--- config.mk ---
export PLATFORM = asap7
export DESIGN_NAME = ptp_offset_calc_flat
export DESIGN_NICKNAME = d
export VERILOG_FILES = /design/src/rtl/ptp_offset_calc_if.sv /design/src/rtl/ptp_offset_calc.sv /design/src/flat_wrapper.sv
export SDC_FILE = /design/constraint.sdc
export NUM_CORES = 2
export LEC_CHECK = 0
export BUFFER_PORTS_ARGS = -buffer_cell BUFx3_ASAP7_75t_R
export CORE_ASPECT_RATIO = 1.75
export CORE_UTILIZATION = 43
export CORNER = TC
export DETAILED_ROUTE_END_ITERATION = 12
export PLACE_DENSITY_LB_ADDON = 0.25
export SETUP_SLACK_MARGIN = 50.0
export SYNTH_ARGS = -nofsm -noshare
export SYNTH_HDL_FRONTEND = slang
export SYNTH_SLANG_ARGS = --single-unit
--- constraint.sdc ---
# times in ps, capacitances in fF
create_clock -name clk -period 2650 [get_ports clk]
set_input_delay 132.5 -clock clk [delete_from_list [all_inputs] [get_ports clk]]
set_output_delay 132.5 -clock clk [all_outputs]
set_load 1 [all_outputs]
--- src/rtl/ptp_offset_calc_if.sv ---
// ptp_offset_calc_if: timestamp events in, offset/delay results out
//   master: drives timer, ts_2_record, ts_1_valid/ts_1, ts_3_record, ts_4_valid/ts_4
//   slave : drives offset_valid, offset, delay, sync_err, sync_count
interface ptp_offset_calc_if #(parameter int W_TS = 48);
  logic [W_TS-1:0] timer, ts_1, ts_4, offset, delay;
  logic ts_2_record, ts_1_valid, ts_3_record, ts_4_valid, offset_valid, sync_err;
  logic [31:0] sync_count;
  modport master(
    output timer, ts_2_record, ts_1_valid, ts_1, ts_3_record, ts_4_valid, ts_4,
    input offset_valid, offset, delay, sync_err, sync_count
  );
  modport slave(
    input timer, ts_2_record, ts_1_valid, ts_1, ts_3_record, ts_4_valid, ts_4,
    output offset_valid, offset, delay, sync_err, sync_count
  );
endinterface

--- src/rtl/ptp_offset_calc.sv ---
// ptp_offset_calc: assembles T1..T4 per Sync and computes slave offset and mean path delay
//   clk, reset : clock, asynchronous active-high reset
//   bus        : event inputs (timer, T1/T2/T3/T4 marks) and results (offset, delay, sync_err, sync_count)
module ptp_offset_calc #(
  parameter int W_TS    = 48,
  parameter int NS_WRAP = 125000,
  parameter int TIMEOUT = 1250000
) (
  input logic clk,
  input logic reset,
  ptp_offset_calc_if.slave bus
);
  localparam int LO_W = 17;
  localparam int WD_W = $clog2(TIMEOUT + 1);
  typedef enum logic [1:0] {IDLE, WAIT_T1, WAIT_T3, WAIT_T4} state_t;
  state_t state_q, state_d, state_ev;
  logic [WD_W-1:0] wd_q, wd_d;
  logic [W_TS-1:0] t1_q, t1_d, t2_q, t2_d, t3_q, t3_d;
  logic [3:0][W_TS-1:0] p0_q, p0_d, p1_q, p1_d;
  logic p0_v_q, p0_v_d, p1_v_q, p1_v_d, p2_v_q, p2_v_d;
  logic [W_TS:0] a_q, a_d, b_q, b_d;
  logic [W_TS+1:0] sum, diff;
  logic [W_TS-1:0] offset_q, offset_d, delay_q, delay_d;
  logic offset_valid_q, offset_valid_d, sync_err_q, sync_err_d;
  logic [31:0] sync_count_q, sync_count_d;
  logic fsm_err, hand, timeout, ok, rej;
  function automatic logic [W_TS-1:0] lin(input logic [W_TS-1:0] t);
    return W_TS'(t[W_TS-1:LO_W]) * W_TS'(NS_WRAP) + W_TS'(t[LO_W-1:0]);
  endfunction
  always_comb begin
    state_ev = state_q;
    t1_d = t1_q;
    t2_d = t2_q;
    t3_d = t3_q;
    fsm_err = 1'b0;
    hand = 1'b0;
    case (state_q)
      IDLE: if (bus.ts_2_record) begin
        t2_d = bus.timer;
        state_ev = WAIT_T1;
      end
      WAIT_T1: if (bus.ts_1_valid) begin
        t1_d = bus.ts_1;
        state_ev = WAIT_T3;
      end else if (bus.ts_2_record) t2_d = bus.timer;
      WAIT_T3: if (bus.ts_2_record) begin
        fsm_err = 1'b1;
        t2_d = bus.timer;
        state_ev = WAIT_T1;
      end else if (bus.ts_3_record) begin
        t3_d = bus.timer;
        state_ev = WAIT_T4;
      end
      WAIT_T4: if (bus.ts_4_valid) begin
        hand = 1'b1;
        t2_d = bus.ts_2_record ? bus.timer : t2_q;
        state_ev = bus.ts_2_record ? WAIT_T1 : IDLE;
      end else if (bus.ts_2_record) begin
        fsm_err = 1'b1;
        t2_d = bus.timer;
        state_ev = WAIT_T1;
      end
    endcase
    // An event that moves the FSM this cycle wins over an expiring watchdog.
    timeout = state_q != IDLE && state_ev == state_q && wd_q == WD_W'(TIMEOUT - 1);
    state_d = timeout ? IDLE : state_ev;
    wd_d = (state_d != state_q || state_q == IDLE) ? '0 : wd_q + 1'b1;
    // Raw stage loads every cycle; only the valid bit qualifies it.
    p0_v_d = hand;
    p0_d = {bus.ts_4, t3_q, t2_q, t1_q};
    p1_v_d = p0_v_q;
    for (int i = 0; i < 4; i++) p1_d[i] = lin(p0_q[i]);
    p2_v_d = p1_v_q;
    a_d = {1'b0, p1_q[1]} - {1'b0, p1_q[0]};
    b_d = {1'b0, p1_q[3]} - {1'b0, p1_q[2]};
    // One extra bit keeps A+B and A-B exact; dropping bit 0 is the floor halving.
    sum = {a_q[W_TS], a_q} + {b_q[W_TS], b_q};
    diff = {a_q[W_TS], a_q} - {b_q[W_TS], b_q};
    ok = p2_v_q & ~sum[W_TS+1];
    rej = p2_v_q & sum[W_TS+1];
    offset_d = ok ? diff[W_TS:1] : offset_q;
    delay_d = ok ? sum[W_TS:1] : delay_q;
    offset_valid_d = ok;
    sync_err_d = fsm_err | timeout | rej;
    sync_count_d = sync_count_q + 32'(ok);
  end
  always_ff @(posedge clk or posedge reset)
    if (reset) begin
      state_q <= IDLE;
      wd_q <= '0;
      t1_q <= '0;
      t2_q <= '0;
      t3_q <= '0;
      p0_q <= '0;
      p1_q <= '0;
      p0_v_q <= 1'b0;
      p1_v_q <= 1'b0;
      p2_v_q <= 1'b0;
      a_q <= '0;
      b_q <= '0;
      offset_q <= '0;
      delay_q <= '0;
      offset_valid_q <= 1'b0;
      sync_err_q <= 1'b0;
      sync_count_q <= '0;
    end else begin
      state_q <= state_d;
      wd_q <= wd_d;
      t1_q <= t1_d;
      t2_q <= t2_d;
      t3_q <= t3_d;
      p0_q <= p0_d;
      p1_q <= p1_d;
      p0_v_q <= p0_v_d;
      p1_v_q <= p1_v_d;
      p2_v_q <= p2_v_d;
      a_q <= a_d;
      b_q <= b_d;
      offset_q <= offset_d;
      delay_q <= delay_d;
      offset_valid_q <= offset_valid_d;
      sync_err_q <= sync_err_d;
      sync_count_q <= sync_count_d;
    end
  assign bus.offset_valid = offset_valid_q;
  assign bus.offset = offset_q;
  assign bus.delay = delay_q;
  assign bus.sync_err = sync_err_q;
  assign bus.sync_count = sync_count_q;
endmodule

--- src/flat_wrapper.sv ---
// flat-port wrapper written by rule: the top's interface ports become plain ports
module ptp_offset_calc_flat 
#(
  parameter int W_TS    = 48,
  parameter int NS_WRAP = 125000,
  parameter int TIMEOUT = 1250000
)
  (clk, reset, bus_timer, bus_ts_2_record, bus_ts_1_valid, bus_ts_1, bus_ts_3_record, bus_ts_4_valid, bus_ts_4, bus_offset_valid, bus_offset, bus_delay, bus_sync_err, bus_sync_count);
  ptp_offset_calc_if #(.W_TS(W_TS)) bus_i ();
  input logic clk;
  input logic reset;
  input wire logic [$bits(bus_i.timer)-1:0] bus_timer;
  input wire logic [$bits(bus_i.ts_2_record)-1:0] bus_ts_2_record;
  input wire logic [$bits(bus_i.ts_1_valid)-1:0] bus_ts_1_valid;
  input wire logic [$bits(bus_i.ts_1)-1:0] bus_ts_1;
  input wire logic [$bits(bus_i.ts_3_record)-1:0] bus_ts_3_record;
  input wire logic [$bits(bus_i.ts_4_valid)-1:0] bus_ts_4_valid;
  input wire logic [$bits(bus_i.ts_4)-1:0] bus_ts_4;
  output wire logic [$bits(bus_i.offset_valid)-1:0] bus_offset_valid;
  output wire logic [$bits(bus_i.offset)-1:0] bus_offset;
  output wire logic [$bits(bus_i.delay)-1:0] bus_delay;
  output wire logic [$bits(bus_i.sync_err)-1:0] bus_sync_err;
  output wire logic [$bits(bus_i.sync_count)-1:0] bus_sync_count;
  assign bus_i.timer = bus_timer;
  assign bus_i.ts_2_record = bus_ts_2_record;
  assign bus_i.ts_1_valid = bus_ts_1_valid;
  assign bus_i.ts_1 = bus_ts_1;
  assign bus_i.ts_3_record = bus_ts_3_record;
  assign bus_i.ts_4_valid = bus_ts_4_valid;
  assign bus_i.ts_4 = bus_ts_4;
  assign bus_offset_valid = bus_i.offset_valid;
  assign bus_offset = bus_i.offset;
  assign bus_delay = bus_i.delay;
  assign bus_sync_err = bus_i.sync_err;
  assign bus_sync_count = bus_i.sync_count;
  ptp_offset_calc #(.W_TS(W_TS), .NS_WRAP(NS_WRAP), .TIMEOUT(TIMEOUT)) u_core (.clk(clk), .reset(reset), .bus(bus_i));
endmodule
Word level (Yosys, flattened, before mapping)
Cells that the tools add are included.
{"block": "totals", "output_inout_bits": 130, "elab_cells": 75, "inputBits": 150, "reg_bits": 782}
{"block": "op_classes", "n_addsub": 10, "reduce_logical": 8, "n_eq_ne": 7, "mul": 4, "bitwise": 6, "mux": 17}
{"cell": "$add A48 B17 Y48", "count": 4}
{"cell": "$mul A31 B14 Y45 const B", "count": 4}
{"cell": "$sub A48 B48 Y49", "count": 2}
{"cell": "$mux W48", "count": 2}
{"cell": "$pmux W48 S2", "count": 1}
{"cell": "$add A49 B49 Y50", "count": 1}
{"cell": "$sub A49 B49 Y49", "count": 1}
{"cell": "$add A32 B1 Y32", "count": 1}
{"cell": "$add A21 B1 Y21 const B", "count": 1}
{"cell": "$eq A21 B21 Y1 const B", "count": 1}
{"cell": "$mux W21", "count": 1}
{"cell": "$mux W2", "count": 6}
{"cell": "$pmux W2 S4", "count": 1}
{"cell": "$mux W1", "count": 5}
{"cell": "$eq A2 B2 Y1 const B", "count": 2}
{"cell": "$reduce_and A3 Y1", "count": 1}
{"cell": "$reduce_or A3 Y1", "count": 1}
{"cell": "$and A1 B1 Y1", "count": 2}
{"cell": "$eq A2 B1 Y1 const B", "count": 1}
{"cell": "$eq A2 B2 Y1", "count": 1}
{"cell": "$logic_and A1 B1 Y1", "count": 2}
{"cell": "$logic_not A2 Y1", "count": 1}
{"cell": "$ne A2 B2 Y1", "count": 1}
{"cell": "$ne A2 B2 Y1 const B", "count": 1}
{"cell": "6 further kinds", "count": 8}

Longest topological paths before layout
{"block": "depth", "word_depth": 10, "depth_mapped": 30, "ltp_nobuf": 29}

Worst setup path after synthesis
OpenSTA, ideal clock, no wires.
{"block": "synth_path", "path_type": "reg2reg", "startpoint": "register u_core.p0_q[19] (netlist name)", "endpoint": "register u_core.p1_q[46] (netlist name)", "t_required_ps": 2627.1, "path_slack_ps": 1532.2, "synth_period_minus_slack_ps": 1117.8, "setup_ps": 22.9, "arrival_ps": 1094.9, "stages_incl_launch_ff": 24, "n_path_buf": 1, "cell_sequence": "DFFASRHQNx1 > BUFx2 > INVx1 > FAx1 > INVx1 > FAx1 > INVx1 > FAx1 > FAx1 > XOR2x2 > FAx1 > XNOR2x2 > XOR2x2 > NAND2x1 > OR3x1 > OR3x1 > OR5x1 > OR5x1 > OR5x1 > OR4x1 > OR3x1 > OR4x1 > NOR2x1 > XOR2x1"}
{"element": "from (decl)", "line": "ptp_offset_calc.sv:19", "text": "logic [3:0][W_TS-1:0] p0_q, p0_d, p1_q, p1_d;"}
{"element": "from (signal assigned)", "line": "ptp_offset_calc.sv:112", "text": "p0_q <= p0_d;"}
{"element": "to (signal assigned)", "line": "ptp_offset_calc.sv:113", "text": "p1_q <= p1_d;"}
{"element": "to (decl)", "line": "ptp_offset_calc.sv:19"}

==> results.txt <==
The leftover overflow at the end of global routing came out at 0. The detail route stage leaves a number of antenna-violating nets equal to 0. TritonCTS built the clock tree. Setup repair after global routing left no endpoint under its margin.

The signal on the critical path passes through INVx1 > FAx1 > INVx1 > FAx1 > INVx1 > FAx1 > FAx1 > XOR2x2 > FAx1 > AND2x2 > MAJx2 > AO21x1 > XOR2x2 > AND5x1 > AND5x2 > AND4x1 > AND5x2 > AND5x1 > AND5x2 > AND4x1 > AND3x1 > XOR2x2. Of the available clock period, the critical path in the final layout requires 0.460. The number of standard-cell rows in the floorplan is 233. The number of ports placed on the die boundary is 280.

Sorting the synthesized cells by area gives the leading types as DFFASRHQNx1 (30%), FAx1 (12%), XNOR2x2 (9.7%). In this run the clock root is driven by a BUFx16f. The floorplan core area came out at 0.00227 mm^2. The standard cell with the maximum stage delay on the critical path is FAx1. The post-synth design cell area is 978 um^2. The aggregate global-route resource usage came out at 0.0974. The category of cells accounting for the largest share of critical-path delay is simple AND/OR/NAND/NOR gates. The final-report setup violation count came out at 0. The M3 wirelength from detailed routing came out at 11,900 um.

The kind of launch point of the worst setup path is a flop. The core occupancy in the finished layout came out at 0.472. Counting distinct cell types in the post-synthesis netlist gives 52. The area of the die came out at 0.00248 mm^2. The most common cell after layout, fill and taps aside is INVx1.

The routed design could run at a clock period as short as 1220 ps. The sum of routed wire segments on M2 came out at 6550 um. The detailed-route vias per instance came out at 7.03. The timing-limited maximum frequency is 820 MHz. Entering global routing, the biggest net connects 124 pins. For this run, the leading register cell type out of synthesis is DFFASRHQNx1. From left edge to right edge, the die measures 38.1 um. Across the run, the number of max-cap violations was 0.

The largest fanout of any net on the critical path came out at 12. The initial detailed-routing violation count came out at 1,261. In this run, post-CTS repair resized a total of 0 instances. The share of async-settable or async-resettable flops after synthesis is 1.00. The worst-skew pair later-pin latency is 99 ps. In the layout the commonest cells are INVx1 (1,194), DFFASRHQNx1 (782), TIEHIx1 (782), XNOR2x2 (590), XOR2x2 (561). The count of state elements after synthesis came out at 782. The critical path endpoint category is a flop. The share of the Yosys chip area taken by registers is 0.303. The maximum clock skew at final layout came out at 14.7 ps. The number of DRC violations after detailed routing came out at 0.

The effective utilization at floorplan came out at 0.432. Of the cells placed in the final design, the portion with a size suffix greater than 1 is 0.379. In the final timing run, aggregate negative setup slack is 0 ps. The repair_antennas step left the layout with diodes totalling 0. The final route contains 60,268 vias. The filler cell count in the final layout is 11,376.

The wire length after detailed routing came out at 20,100 um. The global placement routability congestion came out at 0.594. The setup slack of the most critical reg-to-reg path is 1430 ps. The register clock-pin slew on the reported worst setup and hold paths is 18 ps.

The wire length of the first global-routing pass came out at 31,100 um. The min-delay analysis places its worst path in the category in -> reg. By instance count, the cell type seen most on the critical path is FAx1.

The critical path contains buffers and inverters numbering 3 combined. The wire length per cell after detailed routing came out at 2.34 um. The share of synthesized area in the top cell type comes to 0.303. In this run the tightest slew margin relative to its limit is 0.128.

The wire length on M4 came out at 1250 um. The critical path required time came out at 2719 ps. The worst setup path is of the reg -> reg kind. The number of warnings issued by yosys came out at 1. The sink count of the clock tree came out at 782. The top cell type by total area after synthesis is DFFASRHQNx1. The count of buffers added on input and output ports is 279. The number of optimization iterations in the first detailed-route pass is 5. The number of global-route vias before repair is 56,825. From bottom edge to top edge, the die measures 65.1 um. The flow ran to the end, and the final reports show no timing, DRC or antenna violations. The area used by multi-input combinational logic came out at 620 um^2.

The arrival time reported for the critical path endpoint came out at 1289 ps. The synthesized area per cell is 0.140 um^2. The worst stage delay on the critical path came out at 111 ps. The HPWL after detailed placement is 17,200 um. The quantity of hold-fixing buffers added after cts is 0. After clock tree synthesis, the setup repair step added 0 buffers.

The area growth from synthesis to layout is 9.31%. The number of nets in the final layout is 8,669. The total CTS buffers came out at 42. The sequential cells in the finished layout cover a total of 296 um^2. The number of instances in the synthesized netlist came out at 6,965. The worst-margin pin slew is 279 ps.

The number of hold violations in the final report is 0. The H-tree was split into 2 levels. No sink is reached through more buffers than the 3 on the longest clock path. The number of slew-limit violations in the final report is 0.
[path summary, 6_finish.rpt]
path / end / cells after the start / start
worst min register to register: u_core.p2_v_q$_DFF_PP0_ / 1 / u_core.p1_v_q$_DFF_PP0_
worst min-delay path: u_core.p0_q[176]$_DFF_PP0_ / 1 / bus_ts_4[32]
min in group asynchronous: u_core.bus.offset[15]$_DFFE_PP0P_ / 2 / reset
worst max register to register: u_core.p1_q[142]$_DFF_PP0_ / 22 / u_core.p0_q[115]$_DFF_PP0_
max in group asynchronous: u_core.t3_q[8]$_DFFE_PP0P_ / 6 / reset
worst max-delay path: u_core.p1_q[142]$_DFF_PP0_ / 22 / u_core.p0_q[115]$_DFF_PP0_
[kinds of logic after synthesis]
| family | after synthesis | share of synthesized area |
|---|---|---|
| flip-flops | 782 | 0.303 |
| adder cells (fa/ha/maj) | 888 | 0.161 |
| AND/OR/NAND/NOR | 1731 | 0.162 |
| XOR/XNOR | 1157 | 0.190 |
| other | 1 | 0.0000447 |
| AO/OA/AOI/OAI | 1083 | 0.121 |
| buffers and inverters | 1323 | 0.0635 |
[routing by layer]
layer  vias to the layer above  track usage  part of all wire
M3                        2156        0.238              0.59
M1                       22126            -                 -
M5                           2       0.0146             0.020
M6                           2            0                 0
M2                       35767        0.197              0.33
M7                           -            0          0.000050
M4                         215       0.0155             0.062
[flip-flops by register name, indices dropped and copies added (netlist names)]
name,cells
u_core.a_q,49
u_core.b_q,49
u_core.bus.delay,48
u_core.bus.offset,48
u_core.bus.offset_valid,1
u_core.bus.sync_count,32
u_core.bus.sync_err,1
u_core.p0_q,192
u_core.p0_v_q,1
u_core.p1_q,192
u_core.p1_v_q,1
u_core.p2_v_q,1
u_core.state_q,2
u_core.t1_q,48
u_core.t2_q,48
u_core.t3_q,48
u_core.wd_q,21
[cell usage after synthesis (5+ instances only)]
cell and n:
INVx1 1196, DFFASRHQNx1 782, XNOR2x2 590, XOR2x2 561, FAx1 558, AND2x2 370, OA21x2 366, NAND2x1 340
AO21x1 328, MAJx2 328, OR2x2 266, NOR2x1 244, AND3x1 182, OR3x1 159, BUFx2 114, OA211x2 109
OAI21x1 71, AOI21x1 56, OR4x1 50, AND4x1 38, AO22x1 28, AO221x1 23, OR5x1 23, AO32x1 20
AND5x1 16, OA31x2 16, AOI211x1 15, AO31x2 14, NOR3x1 14, NAND3x1 13, AND5x2 10, AO211x2 8
OAI22x1 8, OA22x2 6, AOI22x1 5
[final cells by class]
cell class | count | area share
clock buffer | 54 | 0.0182
clock inverter | 17 | 0.00299
inverter | 1197 | 0.0491
multi-input combinational | 4859 | 0.580
sequential | 782 | 0.277
tap | 583 | 0.0159
tie | 782 | 0.0320
timing repair buffer | 297 | 0.0251
[metrics by stage]
stage          cell area, um^2  hold WS (ps)  setup slack, ps  cells
6_report                  1070          36.4             1430   8571
5_1_grt                   1070          23.7             1387   8571
4_1_cts                   1070          14.3             1430   8570
3_5_place_dp              1050          46.9             1441   8499
3_3_place_gp              1050          46.8             1445   8499
2_1_floorplan             1010          46.6              324   7746
Power is left out: the tool's default activity adds up to more than one toggle a clock period on the data nets, which glitch-free logic cannot reach.
